`src/rtl/seq_divider_if.sv`:
```
// Start/done handshake and operand/result bus between the control unit and seq_divider.
interface seq_divider_if;
  logic        start;
  logic [31:0] dividend;
  logic [31:0] divisor;
  logic        busy;
  logic        done;
  logic [31:0] quotient;
  logic [31:0] remainder;
  logic        div_by_zero;

  modport master (
    output start, dividend, divisor,
    input  busy, done, quotient, remainder, div_by_zero
  );

  modport slave (
    input  start, dividend, divisor,
    output busy, done, quotient, remainder, div_by_zero
  );
endinterface

```
`src/rtl/seq_divider.sv`:
```
// Multi-cycle 32-bit non-restoring divider (quotient -> LO, remainder -> HI), one bit per clock.
// Define DIV_SIGNED_EN for signed operands; the default build divides unsigned.
//
// state | meaning
// IDLE  | waiting for start, results held
// SETUP | zero-divisor check, magnitudes and signs captured
// ITER  | 32 shift/add-subtract steps
// FIX   | remainder restore, sign correction, results written
// DONE  | done pulse for one cycle
module seq_divider (
  input  logic          clk,
  input  logic          reset,
  seq_divider_if.slave  dif
);

  typedef enum logic [2:0] {
    S_IDLE  = 3'd0,
    S_SETUP = 3'd1,
    S_ITER  = 3'd2,
    S_FIX   = 3'd3,
    S_DONE  = 3'd4
  } state_t;

  state_t      state_q, state_d;
  logic [31:0] opa_q, opa_d;
  logic [31:0] opb_q, opb_d;
  logic [32:0] p_q, p_d;
  logic [31:0] qr_q, qr_d;
  logic [5:0]  cnt_q, cnt_d;
  logic        qsign_q, qsign_d;
  logic        rsign_q, rsign_d;
  logic [31:0] quo_q, quo_d;
  logic [31:0] rem_q, rem_d;
  logic        dbz_q, dbz_d;

  logic [32:0] p_sh;
  logic [32:0] p_new;
  logic [31:0] p_fix;

  always_ff @(posedge clk) begin
    if (reset) begin
      state_q <= S_IDLE;
    end else begin
      state_q <= state_d;
    end
  end

  always_ff @(posedge clk) begin
    if (reset) begin
      opa_q   <= '0;
      opb_q   <= '0;
      p_q     <= '0;
      qr_q    <= '0;
      cnt_q   <= '0;
      qsign_q <= 1'b0;
      rsign_q <= 1'b0;
      quo_q   <= '0;
      rem_q   <= '0;
      dbz_q   <= 1'b0;
    end else begin
      opa_q   <= opa_d;
      opb_q   <= opb_d;
      p_q     <= p_d;
      qr_q    <= qr_d;
      cnt_q   <= cnt_d;
      qsign_q <= qsign_d;
      rsign_q <= rsign_d;
      quo_q   <= quo_d;
      rem_q   <= rem_d;
      dbz_q   <= dbz_d;
    end
  end

  always_comb begin
    state_d = state_q;
    case (state_q)
      S_IDLE:  if (dif.start) state_d = S_SETUP;
      S_SETUP: state_d = (opb_q == 32'd0) ? S_DONE : S_ITER;
      S_ITER:  if (cnt_q == 6'd31) state_d = S_FIX;
      S_FIX:   state_d = S_DONE;
      S_DONE:  state_d = S_IDLE;
      default: state_d = S_IDLE;
    endcase
  end

  // P may wrap in the shift when the divisor uses bit 31; the add/sub result still fits 33 bits.
  always_comb begin
    p_sh  = {p_q[31:0], qr_q[31]};
    p_new = p_q[32] ? (p_sh + {1'b0, opb_q}) : (p_sh - {1'b0, opb_q});
    p_fix = p_q[32] ? (p_q[31:0] + opb_q) : p_q[31:0];
  end

  always_comb begin
    opa_d   = opa_q;
    opb_d   = opb_q;
    p_d     = p_q;
    qr_d    = qr_q;
    cnt_d   = cnt_q;
    qsign_d = qsign_q;
    rsign_d = rsign_q;
    quo_d   = quo_q;
    rem_d   = rem_q;
    dbz_d   = dbz_q;
    case (state_q)
      S_IDLE: begin
        if (dif.start) begin
          opa_d = dif.dividend;
          opb_d = dif.divisor;
        end
      end
      S_SETUP: begin
        if (opb_q == 32'd0) begin
          quo_d = 32'hFFFF_FFFF;
          rem_d = opa_q;
          dbz_d = 1'b1;
        end else begin
`ifdef DIV_SIGNED_EN
          qr_d    = opa_q[31] ? (~opa_q + 32'd1) : opa_q;
          opb_d   = opb_q[31] ? (~opb_q + 32'd1) : opb_q;
          qsign_d = opa_q[31] ^ opb_q[31];
          rsign_d = opa_q[31];
`else
          qr_d    = opa_q;
          qsign_d = 1'b0;
          rsign_d = 1'b0;
`endif
          p_d   = '0;
          cnt_d = '0;
        end
      end
      S_ITER: begin
        p_d   = p_new;
        qr_d  = {qr_q[30:0], ~p_new[32]};
        cnt_d = cnt_q + 6'd1;
      end
      S_FIX: begin
        quo_d = qsign_q ? (~qr_q + 32'd1) : qr_q;
        rem_d = rsign_q ? (~p_fix + 32'd1) : p_fix;
        dbz_d = 1'b0;
      end
      default: ;
    endcase
  end

  always_comb begin
    dif.busy        = (state_q != S_IDLE);
    dif.done        = (state_q == S_DONE);
    dif.quotient    = quo_q;
    dif.remainder   = rem_q;
    dif.div_by_zero = dbz_q;
  end

endmodule

```
`src/flat_wrapper.sv`:
```
// flat-port wrapper written by rule: the top's interface ports become plain ports
module seq_divider_flat 
  (clk, reset, dif_start, dif_dividend, dif_divisor, dif_busy, dif_done, dif_quotient, dif_remainder, dif_div_by_zero);
  seq_divider_if dif_i ();
  input  logic clk;
  input  logic reset;
  input wire logic [$bits(dif_i.start)-1:0] dif_start;
  input wire logic [$bits(dif_i.dividend)-1:0] dif_dividend;
  input wire logic [$bits(dif_i.divisor)-1:0] dif_divisor;
  output wire logic [$bits(dif_i.busy)-1:0] dif_busy;
  output wire logic [$bits(dif_i.done)-1:0] dif_done;
  output wire logic [$bits(dif_i.quotient)-1:0] dif_quotient;
  output wire logic [$bits(dif_i.remainder)-1:0] dif_remainder;
  output wire logic [$bits(dif_i.div_by_zero)-1:0] dif_div_by_zero;
  assign dif_i.start = dif_start;
  assign dif_i.dividend = dif_dividend;
  assign dif_i.divisor = dif_divisor;
  assign dif_busy = dif_i.busy;
  assign dif_done = dif_i.done;
  assign dif_quotient = dif_i.quotient;
  assign dif_remainder = dif_i.remainder;
  assign dif_div_by_zero = dif_i.div_by_zero;
  seq_divider u_core (.clk(clk), .reset(reset), .dif(dif_i));
endmodule
```
`config.mk`:
```
export PLATFORM = ihp-sg13g2
export DESIGN_NAME = seq_divider_flat
export DESIGN_NICKNAME = d
export VERILOG_FILES = /design/src/rtl/seq_divider_if.sv /design/src/rtl/seq_divider.sv /design/src/flat_wrapper.sv
export SDC_FILE = /design/constraint.sdc
export NUM_CORES = 1
export LEC_CHECK = 0
export ABC_AREA = 1
export BUFFER_PORTS_ARGS = -buffer_cell sg13g2_buf_2
export CAP_MARGIN = 0
export CORE_ASPECT_RATIO = 1.75
export CORE_UTILIZATION = 55
export CTS_BUF_LIST = sg13g2_buf_16
export CTS_CLUSTER_DIAMETER = 80
export DETAILED_ROUTE_END_ITERATION = 10
export GPL_TIMING_DRIVEN = 0
export HOLD_SLACK_MARGIN = 0.02
export PLACE_DENSITY_LB_ADDON = 0.08
export SETUP_SLACK_MARGIN = 0.5
export SYNTH_ARGS = -nofsm -noshare
export SYNTH_HDL_FRONTEND = slang
export SYNTH_SLANG_ARGS = --single-unit
```
`constraint.sdc`:
```
create_clock -name clk -period 4 [get_ports clk]
set_clock_uncertainty 0.2 [all_clocks]
set_input_delay 1 -clock clk [delete_from_list [all_inputs] [get_ports clk]]
set_output_delay 1 -clock clk [all_outputs]
set_load 0.05 [all_outputs]
```
# Word level (Yosys, flattened, before mapping)
# Cells that the tools add are included.
totals:
  wordCells: 50
  ff_bits: 203
  out_inout_bits: 67
  input_bits: 67
op_classes:
  bitwise_logic: 1
  reduce_logical: 9
  n_mux: 18
  n_addsub: 4
  n_eq_ne: 9
op_table:
  columns: ["op", "count"]
  rows:
  - ["$pmux W32 S2", 3]
  - ["$mux W32", 4]
  - ["$mux W33", 2]
  - ["$pmux W33 S2", 1]
  - ["$add A33 B32 Y33", 1]
  - ["$sub A33 B32 Y33", 1]
  - ["$add A32 B32 Y32", 1]
  - ["$logic_not A32 Y1", 1]
  - ["$pmux W3 S4", 1]
  - ["$pmux W6 S2", 1]
  - ["$mux W3", 3]
  - ["$reduce_and A2 Y1", 4]
  - ["$add A6 B1 Y6 const B", 1]
  - ["$eq A3 B2 Y1 const B", 2]
  - ["$eq A6 B5 Y1 const B", 1]
  - ["$mux W6", 1]
  - ["$ne A2 B1 Y1 const B", 2]
  - ["$ne A2 B2 Y1 const B", 2]
  - ["$reduce_bool A2 Y1", 2]
  - ["$eq A3 B1 Y1 const B", 1]
  - ["$eq A3 B3 Y1 const B", 1]
  - ["$logic_not A3 Y1", 1]
  - ["$reduce_bool A3 Y1", 1]
  - ["$pmux W1 S2", 1]
  - ["other kinds (2)", 2]

# Depth between registers and ports, before layout
# Gate-level depths: netlist (run 1).
depth:
  ltp_word: 4
  ltp_mapped: 41
  ltp_nobuf: 41

# Least setup slack after synthesis (run 1)
# No wires, ideal clock.
synth_path:
  path_kind: "reg2reg"
  from: "register u_core.opb_q[1]"
  to: "register u_core.qr_q[0]"
  t_required_ps: 3679
  path_buffers: 0
  slack_ps: 922
  setup_time_ps: 121
  stages_incl_launch_ff: 37
  synth_period_minus_slack_ps: 3078
  arrival_time_ps: 2757
  cell_sequence: "dfrbpq_1 -> inv_8 -> nand3_1 -> nand2b_2 -> nor2_2 -> nand2_2 -> nor2_2 -> nand3_1 -> nor2_2 -> nand4_1 -> nor2_2 -> nand3_1 -> nor2_2 -> nand2_2 -> nor3_2 -> nand4_1 -> nor2_2 -> nor2_1 -> xnor2_1 -> inv_1 -> nor2_1 -> nand2b_1 -> nor2_1 -> nand2_1 -> nand2_1 -> nand2_1 -> nand2_2 -> nand2_2 -> nand3_1 -> nand2b_2 -> nand2_2 -> nand2_2 -> nand2_1 -> nand2_2 -> nand3_1 -> nand2_1 -> a21oi_2"
synth_via:
  elab_chain_cells: 4
  elab_cells_between_ends: 8
synth_lines:
  columns: ["item", "line", "source"]
  rows:
  - ["from (decl)", "seq_divider.sv:26", "logic [31:0] opb_q, opb_d;"]
  - ["from (signal assigned)", "seq_divider.sv:62", "opb_q <= opb_d;"]
  - ["$sub A33 B32 Y33 or $add A33 B32 Y33 (tied branches)", "seq_divider.sv:89", "p_new = p_q[32] ? (p_sh + {1'b0, opb_q}) : (p_sh - {1'b0, opb_q});"]
  - ["$mux W33", "seq_divider.sv:89", null]
  - ["$not A1 Y1", "seq_divider.sv:133", "qr_d = {qr_q[30:0], ~p_new[32]};"]
  - ["$pmux W32 S2", "seq_divider.sv:104", "case (state_q)"]
  - ["to (signal assigned)", "seq_divider.sv:64", "qr_q <= qr_d;"]
  - ["to (decl)", "seq_divider.sv:28", "logic [31:0] qr_q, qr_d;"]
# Several ways; a longest one is shown, not always the timed one.
# A chain may end at the register's enable or synchronous reset.

# Worst setup path in the final report (run 1)
layout_path:
  from: "register u_core.opb_q[2]"
  to: "register u_core.qr_q[0]"
# The elaborated chain is that of the path after synthesis.

==> key figures, run 1 <==
STA
  • RSZ-0062 raised after global routing: yes
  • Max-fanout violation count: 1
  • Max-slew headroom: 85.83%
  • Max Fclk: 0.2529 GHz
  • Final setup viols: 0
  • Final critical-path required period: between 3000 and 4000 ps
  • Final hold violations: 0
  • Worst setup margin: between 40 and 50 ps
  • Worst-Margin Slew: 355.3 ps
  • Final Max Tran Viols: 0
  • Fin crit share: 98.84%
  • Setup_tns: 0 ps
  • Hold Slack: between 90 and 100 ps

Drt
  • Routed wl Metal4: 9145 um
  • Routed wl Metal3: roughly 24000 um
  • Routed Antenna Nets: 0
  • Top sig layer: Metal5
  • DRC viols: 0
  • Avg WL per Cell: a little under 30 um
  • Vias: approximately 14000
  • Initial drt markers: 1097
  • Via density: about 6.1
  • Routed length on Metal2: between 30000 and 40000 um
  • Post-Route WL: approximately 65000 um
  • Drt pass-1 iters: 5

Worst setup path
  • WP buf/inv: 13
  • Critical path's top delay family: simple AND/OR/NAND/NOR gates
  • Arrival @ worst endpoint: roughly 3900 ps
  • Crit Path Class: reg2reg
  • Worst-path maximum fanout: 4
  • Slowest CP cell: dfrbpq_2
  • Critical Path Max Stage Delay: around 200 ps
  • Critical Path RT: 3920 ps
  • Nature of the critical path startpoint: flip-flop
  • Most frequent CP cell: buf_2
  • Kind of end point of the critical path: flip-flop

Die
  • Cell Rows: 70
  • Die span in y: between 300 and 400 um
  • CORE AREA: between 40000 and 50000 um2
  • Tap cells: 0
  • DIE WIDTH: roughly 190 um
  • Die area: between 50000 and 60000 um2
  • Initial Utilization: 56.01%
  • I/O pin count: 134

Clock tree
  • Clock sink count: 203
  • Clock Latency Late Sink: 260 ps
  • CTS tree: built
  • H-tree depth: 2
  • TritonCTS Buffers: 31
  • Bufs on Longest Clock Path: 3
  • Clock Pin Slew Worst Setup and Hold Paths: about 30 ps
  • Root buffer cell: buf_16
  • Hold bufs inserted after CTS: 0

Place
  • Pre-CTS setup slack: -289.8 ps
  • Port bufs: approximately 130
  • Final GP Congestion: 0.5029
  • Final HPWL from detailed placement: 46370 um
  • Placed inst area: between 20000 and 30000 um2

Pwr
  • Sw Share: around 33%
  • VDD IR max: 0.006470 V
  • Internal power: 0.006600 W
  • Leakage power: approximately 830 nW
  • Comb power frac: a little over two fifths
  • Pwr/cell area: between 300 and 400 nW/um2
  • P_sw: approximately 0.0032 W
  • Clk pwr share: a little under a fifth
  • Register share of total power: 37.3%

Outcome
  • Status: finished with violations
  • Failing checks: fanout limit

GRT
  • Largest net degree at the start of global routing: 11
  • First-pass GRT wire length: 87600 um
  • GRT Residual Overflow: 0
  • Initial antenna violation count: 0
  • Total GRT Usage: 13.50%
  • Vias in the first global route: 12230

Synth
  • Ys Warns: 1
  • Synth top area cells: dfrbpq_1, a21oi_1, nand2_1, o21ai_1, inv_1
  • Register area share after synthesis: 43.96%
  • Syn_area_per_cell: 13.34 um2
  • Yosys reg bits: ~200
  • Distinct cells, synth: 34
  • Gate Count Post-Synth: 1696
  • Syn Std Cell Area: 22620 um2
  • Cell taking the most area after synthesis: dfrbpq_1
  • Post-synth top area share: 43.96%

Layout
  • Commonest non-fill, non-tap cell in the layout: nand2_1
  • Fin nets: 2330
  • Most frequent cells in the layout: nand2_1, o21ai_1, tiehi
  • N_diodes: 0
  • Layout fillers: ~1700
  • Layout area overhead: 38.59%
  • Final Cell Area: 31350 um2
  • Proportion of layout cells with a drive suffix above 1: 23.23%

Hold path
  • Hold Crit Class: reg2reg

Flow run
  • Max-Cap Viols: 0
## layer usage
layer   vias up  GRT usage [%]
Metal5        -              0
Metal4       17          2.496
Metal3      889          17.90
Metal2     6223          35.89
Metal1     6654              -
## logic make-up after synthesis
family | synth area share (%)
AND/OR/NAND/NOR | 22.38
AO/OA/AOI/OAI | 21.53
buffers and inverters | 9.272
flip-flops | 43.96
XOR/XNOR | 2.823
other | 0.03208
## worst paths after layout
kind,start,endpoint,slack (ps),cells past startpoint
max,u_core.opb_q[2],u_core.qr_q[0],50,36
min reg2reg,u_core.dif.remainder[3],u_core.dif.remainder[3],90,2
min,u_core.dif.remainder[3],u_core.dif.remainder[3],90,2
max reg2reg,u_core.opb_q[2],u_core.qr_q[0],50,36
## Yosys cell counts, drive strengths merged
| cell | n |
|---|---|
| nand2 | 348 |
| a21oi | 275 |
| o21ai | 227 |
| inv | 208 |
| dfrbpq | 203 |
| nor2 | 105 |
| buf | 93 |
| nand3 | 77 |
| xnor2 | 42 |
| nand2b | 35 |
| nor2b | 19 |
| nand3b | 15 |
| a22oi | 13 |
| and2 | 9 |
| a221oi | 7 |
| a21o | 5 |
| nor3 | 5 |
| nand4 | 4 |
| xor2 | 2 |
| and3 | 1 |
| nor4 | 1 |
| or2 | 1 |
| tiehi | 1 |
## power groups by stage
stage	sequential, W	combinational [W]	clock (W)
2_1_floorplan	0.00382	0.00181	0
3_3_place_gp	0.00365	0.00262	0
3_5_place_dp	0.00366	0.00282	0
4_1_cts	0.00364	0.00337	0.00187
5_1_grt	0.00370	0.00457	0.00195
6_report	0.00367	0.00428	0.00188
## state kept, by name, indices dropped and copies added, names as in the netlist
| register | count |
|---|---|
| u_core.p_q | 33 |
| u_core.dif.quotient | 32 |
| u_core.dif.remainder | 32 |
| u_core.opa_q | 32 |
| u_core.opb_q | 32 |
| u_core.qr_q | 32 |
| u_core.cnt_q | 6 |
| u_core.state_q | 3 |
| u_core.dif.div_by_zero | 1 |
## per-stage QoR
step                std cells  power (W)  util (%)
floorplan                1898   0.005621         -
global placement         2030   0.006268     62.61
detailed placement       2114   0.006479     64.12
CTS                      2202   0.008885     71.73
global route             2264    0.01021     77.62
finish                   2264   0.009828     77.62
## what timing repair did
item	in CTS	in global routing
pin swaps	26	78
setup buffers	54	61
gates resized for setup	154	242
setup endpoints to repair	136	138
## worst register-to-register path: cells and delay by family, from the launching register on
family,cells,stage delay (ps)
AO/OA/AOI/OAI,2,160
AND/OR/NAND/NOR,21,2360
buffers and inverters,13,900
flip-flops,1,200
## cell type report
| class | count | area, um2 | area share, % |
|---|---|---|---|
| Clock buffer | 34 | 1542 | 4.919 |
| Sequential cell | 203 | 9950 | 31.74 |
| Timing Repair Buffer | 332 | 4144 | 13.22 |
| Tie cell | 203 | 1473 | 4.699 |
| Inverter | 208 | 1194 | 3.808 |
| Multi-Input combinational cell | 1191 | 11470 | 36.59 |
| Buffer | 93 | 1577 | 5.029 |
(Power assumes the default switching activity.)
==> inputs of run 2 (changes only) <==
GPL_TIMING_DRIVEN = not set   (was 0)
==> key figures, run 2 (synthesis gave the netlist of run 1 again) <==
Outcome
  • Status: finished clean (was finished with violations)

Pwr
  • P_sw: 0.002919 W (was 0.003228 W)
  • Comb power frac: 40.4% (was 43.6%)
  • Internal power: 0.006349 W (was 0.006600 W)
  • Pwr Total: 0.009269 W (was 0.009828 W)
  • Sw Share: 31.49% (was 32.84%)
  • Leakage power: 864.2 nW (was 834.9 nW)
  • Pwr/cell area: 306.9 nW/um2 (was 313.5 nW/um2)
  • Register share of total power: 39.7% (was 37.3%)
  • VDD IR max: 0.005212 V (was 0.006470 V)
  • Clk pwr share: 19.9% (was 19.1%)

STA
  • Final critical-path required period: 3592 ps (was 3954 ps)
  • Max-fanout violation count: 0 (was 1)
  • Worst-Margin Slew: 389.1 ps (was 355.3 ps)
  • RSZ-0062 raised after global routing: yes (unchanged)
  • Fin crit share: 89.81% (was 98.84%)
  • Final setup viols: 0 (unchanged)
  • Max Fclk: 0.2784 GHz (was 0.2529 GHz)
  • Setup_tns: 0 ps (unchanged)
  • Final hold violations: 0 (unchanged)
  • Max-slew headroom: 84.48% (was 85.83%)
  • Final Max Tran Viols: 0 (unchanged)
  • Hold Slack: 82.26 ps (was 93.67 ps)

Drt
  • Routed Antenna Nets: 0 (unchanged)
  • Vias: 12440 (was 13780)
  • Avg WL per Cell: 22.28 um (was 28.91 um)
  • Drt pass-1 iters: 5 (unchanged)
  • Post-Route WL: 49470 um (was 65460 um)
  • Via density: 5.602 (was 6.088)
  • Initial drt markers: 655 (was 1097)
  • DRC viols: 0 (unchanged)

Layout
  • Largest register FFs: 33 (unchanged)
  • Proportion of layout cells with a drive suffix above 1: 21.67% (was 23.23%)
  • Most frequent cells in the layout: nand2_1, o21ai_1, tiehi (unchanged)
  • Top reg by flops: u_core.p_q (unchanged)
  • Commonest non-fill, non-tap cell in the layout: nand2_1 (unchanged)
  • Layout fillers: 1825 (was 1684)
  • Fin nets: 2286 (was 2330)
  • Multi-input combinational cell area: 11400 um2 (was 11470 um2)
  • Register area: 9952 um2 (was 9950 um2)
  • Layout area overhead: 33.52% (was 38.59%)
  • N_diodes: 0 (unchanged)

Die
  • Cell Rows: 70 (unchanged)
  • Initial Utilization: 56.01% (unchanged)
  • Tap cells: 0 (unchanged)
  • Die area: 57110 um2 (unchanged)
  • CORE AREA: 40390 um2 (unchanged)
  • DIE WIDTH: 188.3 um (unchanged)
  • I/O pin count: 134 (unchanged)
  • Die span in y: 303.3 um (unchanged)

Place
  • Final GP Congestion: 0.5056 (was 0.5029)
  • Port bufs: 133 (was 132)
  • Final HPWL from detailed placement: 36400 um (was 46370 um)

Worst setup path
  • Critical Path RT: 3930 ps (was 3920 ps)
  • Nature of the critical path startpoint: flip-flop (unchanged)
  • Crit Path Class: reg2reg (unchanged)
  • Worst-path maximum fanout: 4 (unchanged)
  • Critical Path Max Stage Delay: 210 ps (was 200 ps)
  • Arrival @ worst endpoint: 3520 ps (was 3870 ps)
  • Slowest CP cell: dfrbpq_2 (unchanged)
  • Kind of end point of the critical path: flip-flop (unchanged)

Clock tree
  • Bufs on Longest Clock Path: 3 (unchanged)
  • TritonCTS Buffers: 31 (unchanged)
  • Clock sink count: 203 (unchanged)
  • Hold bufs inserted after CTS: 0 (unchanged)
  • CTS tree: built (unchanged)
  • Root buffer cell: buf_16 (unchanged)
  • Clock Latency Late Sink: 250 ps (was 260 ps)
  • Clock Pin Slew Worst Setup and Hold Paths: 20 ps (was 30 ps)
  • H-tree depth: 2 (unchanged)

GRT
  • GR Util Metal4: 0.1309% (was 2.496%)
  • GRT Residual Overflow: 0 (unchanged)
  • Metal2 usage: 27.75% (was 35.89%)
  • Metal3 Use GR: 16.15% (was 17.90%)
  • Vias in the first global route: 11550 (was 12230)
  • Total GRT Usage: 10.70% (was 13.50%)
  • First-pass GRT wire length: 73340 um (was 87600 um)
  • Largest net degree at the start of global routing: 9 (was 11)
  • Most Used Layer, Global Route: Metal2 (unchanged)
  • Initial antenna violation count: 0 (unchanged)

Hold path
  • Hold Crit Class: reg2reg (unchanged)

Flow run
  • Max-Cap Viols: 0 (unchanged)
## run 2: changes by cell type in the layout (fill, tap and decap cells not counted), moves of 7 or more
cell	delta
buf_1	-9
buf_2	-14
nor2_2	+7
nor2_1	-7
buf_16	-20
a21oi_2	-20
a21oi_1	+20
## run 2: final cells by class
| cell class | count | area share [%] |
|---|---|---|
| clock buffers | 34 | 5.106 |
| inverters | 208 | 4.067 |
| multi-input cells | 1191 | 37.75 |
| flip-flops and latches | 203 | 32.95 |
| tie cells | 203 | 4.878 |
| repair buffers | 381 | 15.25 |
## run 2: final timing paths
check	start	end	slack [ps]	cells after the start
setup / recovery	u_core.opb_q[1]	u_core.qr_q[0]	410	35
hold / removal	u_core.state_q[0]	u_core.state_q[0]	80	1
setup reg to reg	u_core.opb_q[1]	u_core.qr_q[0]	410	35
hold reg to reg	u_core.state_q[0]	u_core.state_q[0]	80	1
## run 2: metrics by stage
step           area [um2]  utilization (%)  cells  setup WS, ps
3_5_place_dp        25320            62.68   2066         294.8
3_3_place_gp        25320            62.68   2066         393.7
4_1_cts             28050            69.46   2158         441.9
6_report            30200            74.78   2220         407.7
2_1_floorplan       24090                -   1898         922.2
5_1_grt             30200            74.78   2220         114.8
## run 2: layer usage
metal	routed length (um)	share of wire (%)
Metal3	20450	41
Metal2	27010	55
Metal5	46	0.093
Metal4	1963	4.0
## run 2: worst max-delay path, delay by kind of cell, from the launching register on
| kind | cells | cell delay (ps) |
|---|---|---|
| and+or+nand+nor | 30 | 2620 |
| xor gates and xnor gates | 1 | 170 |
| buffers and inverters | 3 | 190 |
| DFF | 1 | 210 |
| AOI/OAI and AO/OA | 1 | 60 |
## run 2: timing repair
item,4_1_cts,5_1_grt
pin swaps,39,81
gates resized for setup,112,243
setup buffers,58,62
endpoints found under the setup margin,117,138
## run 2: power groups by stage
stage	registers [W]	logic, W	clock network [W]
after floorplan	0.00382	0.00181	0
after global placement	0.00367	0.00251	0
after detailed placement	0.00368	0.00256	0
after CTS	0.00366	0.00301	0.00186
after global routing	0.00372	0.00405	0.00193
final	0.00368	0.00374	0.00185
==> inputs of run 3 (changes only) <==
BUFFER_PORTS_ARGS = not set   (was -buffer_cell sg13g2_buf_2)
DONT_BUFFER_PORTS = 1   (was not set)
PLACE_DENSITY = 0.77   (was not set)
PLACE_DENSITY_LB_ADDON = not set   (was 0.08)
==> key figures, run 3 (synthesis gave the netlist of run 1 again) <==
Outcome
  • Status: finished clean (unchanged)

Pwr
  • Register share of total power: 42.9% (was 39.7%)
  • Sw Share: 32.00% (was 31.49%)
  • Pwr/cell area: 314.9 nW/um2 (was 306.9 nW/um2)
  • VDD IR max: 0.007165 V (was 0.005212 V)
  • Clk pwr share: 20.2% (was 19.9%)
  • Comb power frac: 36.9% (was 40.4%)
  • P_sw: 0.002928 W (was 0.002919 W)
  • Internal power: 0.006221 W (was 0.006349 W)
  • Leakage power: 936.4 nW (was 864.2 nW)

Flow run
  • Max-Cap Viols: 0 (unchanged)

Die
  • CORE AREA: 40390 um2 (unchanged)
  • Initial Utilization: 56.01% (unchanged)
  • Die span in y: 303.3 um (unchanged)
  • Cell Rows: 70 (unchanged)
  • I/O pin count: 134 (unchanged)
  • Tap cells: 0 (unchanged)
  • DIE WIDTH: 188.3 um (unchanged)
  • Die area: 57110 um2 (unchanged)

Clock tree
  • CTS tree: built (unchanged)
  • Clock sink count: 203 (unchanged)
  • Root buffer cell: buf_16 (unchanged)
  • Clock Pin Slew Worst Setup and Hold Paths: 30 ps (was 20 ps)
  • H-tree depth: 2 (unchanged)
  • Hold bufs inserted after CTS: 0 (unchanged)
  • Clock Latency Late Sink: 250 ps (about the same)
  • Bufs on Longest Clock Path: 3 (unchanged)
  • TritonCTS Buffers: 31 (unchanged)

GRT
  • Vias in the first global route: 11060 (was 11550)
  • First-pass GRT wire length: 72970 um (was 73340 um)
  • GRT Residual Overflow: 0 (unchanged)
  • Initial antenna violation count: 0 (unchanged)
  • Largest net degree at the start of global routing: 70 (was 9)
  • Total GRT Usage: 10.66% (was 10.70%)

Worst setup path
  • Most frequent CP cell: buf_1
  • Worst-path maximum fanout: 4 (unchanged)
  • Kind of end point of the critical path: flip-flop (unchanged)
  • Nature of the critical path startpoint: flip-flop (unchanged)
  • Arrival @ worst endpoint: 3710 ps (was 3520 ps)
  • Critical Path Max Stage Delay: 210 ps (about the same)
  • Crit Path Class: reg2reg (unchanged)
  • Critical Path RT: 3930 ps (about the same)
  • Slowest CP cell: dfrbpq_2 (unchanged)

STA
  • Final critical-path required period: 3783 ps (was 3592 ps)
  • Max-slew headroom: 84.39% (was 84.48%)
  • Worst-Margin Slew: 391.5 ps (was 389.1 ps)
  • Worst setup margin: 216.8 ps (was 407.7 ps)
  • Max Fclk: 0.2643 GHz (was 0.2784 GHz)
  • Max-fanout violation count: 0 (unchanged)
  • Hold Slack: 84.15 ps (was 82.26 ps)
  • Fin crit share: 94.58% (was 89.81%)
  • Final hold violations: 0 (unchanged)
  • Final Max Tran Viols: 0 (unchanged)
  • Final setup viols: 0 (unchanged)
  • RSZ-0062 raised after global routing: yes (unchanged)

Layout
  • Largest register FFs: 33 (unchanged)
  • N_diodes: 0 (unchanged)
  • Multi-input combinational cell area: 11260 um2 (was 11400 um2)
  • Layout fillers: 1774 (was 1825)
  • Proportion of layout cells with a drive suffix above 1: 14.65% (was 21.67%)
  • Commonest non-fill, non-tap cell in the layout: nand2_1 (unchanged)
  • Register area: 9952 um2 (unchanged)
  • Layout area overhead: 28.44% (was 33.52%)
  • Top reg by flops: u_core.p_q (unchanged)
  • Most frequent cells in the layout: nand2_1, buf_1, o21ai_1 (was nand2_1, o21ai_1, tiehi)
  • Fin nets: 2196 (was 2286)
  • Layout Utilization: 71.94% (was 74.78%)

Drt
  • Via density: 5.969 (was 5.602)
  • Drt pass-1 iters: 5 (unchanged)
  • Routed wl Metal4: 3901 um (was 1963 um)
  • Top sig layer: Metal5 (unchanged)
  • DRC viols: 0 (unchanged)
  • Post-Route WL: 52600 um (was 49470 um)
  • Routed wl Metal3: 21060 um (was 20450 um)
  • Avg WL per Cell: 24.69 um (was 22.28 um)
  • Initial drt markers: 904 (was 655)
  • Routed Antenna Nets: 0 (unchanged)
  • Vias: 12710 (was 12440)
  • Routed length on Metal2: 27530 um (was 27010 um)

Place
  • Pre-CTS setup slack: 244.6 ps (was 294.8 ps)
  • Port bufs: 0 (was 133)
  • Final GP Congestion: 0.5068 (was 0.5056)
  • Final HPWL from detailed placement: 35860 um (was 36400 um)

Hold path
  • Hold Crit Class: reg2reg (unchanged)
[run 3: cell count changes in the layout (fill, tap and decap cells not counted), moves of 11 or more]
| cell | before | now |
|---|---|---|
| nand2_2 | 100 | 87 |
| buf_2 | 140 | 7 |
| a21oi_2 | 83 | 72 |
| buf_1 | 184 | 234 |
| a21oi_1 | 192 | 203 |
| nand2_1 | 248 | 261 |
[run 3: layout make-up]
type                    instances  area share [%]
tie cells                     203           5.071
inverters                     208           4.159
multi-input cells            1191           38.77
clock buffers                  34           5.308
flip-flops and latches        203           34.25
repair buffers                291           12.45
[run 3: path summary, 6_finish.rpt]
check                     from                 to  slack (ps)  cells after the start
max reg2reg    u_core.opb_q[1]      u_core.p_q[6]         220                     42
max            u_core.opb_q[1]      u_core.p_q[6]         220                     42
min          u_core.state_q[0]  u_core.state_q[0]          80                      1
min reg2reg  u_core.state_q[0]  u_core.state_q[0]          80                      1
[run 3: critical path: cells and delay by family (launching register included)]
| kind | cells | cell delay (ps) |
|---|---|---|
| AOI/OAI and AO/OA | 2 | 150 |
| and+or+nand+nor | 7 | 690 |
| xor gates and xnor gates | 1 | 140 |
| buffers and inverters | 32 | 2250 |
| DFF | 1 | 210 |
[run 3: what timing repair did]
item / CTS / global route
setup buffers: 62 / 115
gates resized for setup: 81 / 225
setup endpoints to repair: 124 / 138
pin swaps: 32 / 71
[run 3: power by group through the flow]
stage | registers, W | logic (W) | clock network, W
after floorplan | 0.00382 | 0.00181 | 0
after CTS | 0.00392 | 0.00251 | 0.00186
final | 0.00393 | 0.00338 | 0.00184
after global placement | 0.00392 | 0.00215 | 0
after global routing | 0.00397 | 0.00366 | 0.00192
after detailed placement | 0.00393 | 0.00222 | 0
[run 3: metrics by stage]
stage	area (um2)	total power (W)	cells	setup TNS (ps)
final	29060	0.009150	2130	0
after global routing	29060	0.009553	2130	-77.18
after CTS	26500	0.008284	2015	0
after detailed placement	24060	0.006151	1919	0
after global placement	24060	0.006076	1919	0
after floorplan	24090	0.005621	1898	0
[run 3: metal layers]
| layer | GRT usage, % | vias to the layer above |
|---|---|---|
| Metal3 | 15.57 | 646 |
| Metal2 | 28.33 | 5677 |
| Metal1 | - | 6375 |
| Metal4 | 0.1463 | 16 |
| Metal5 | 0 | - |
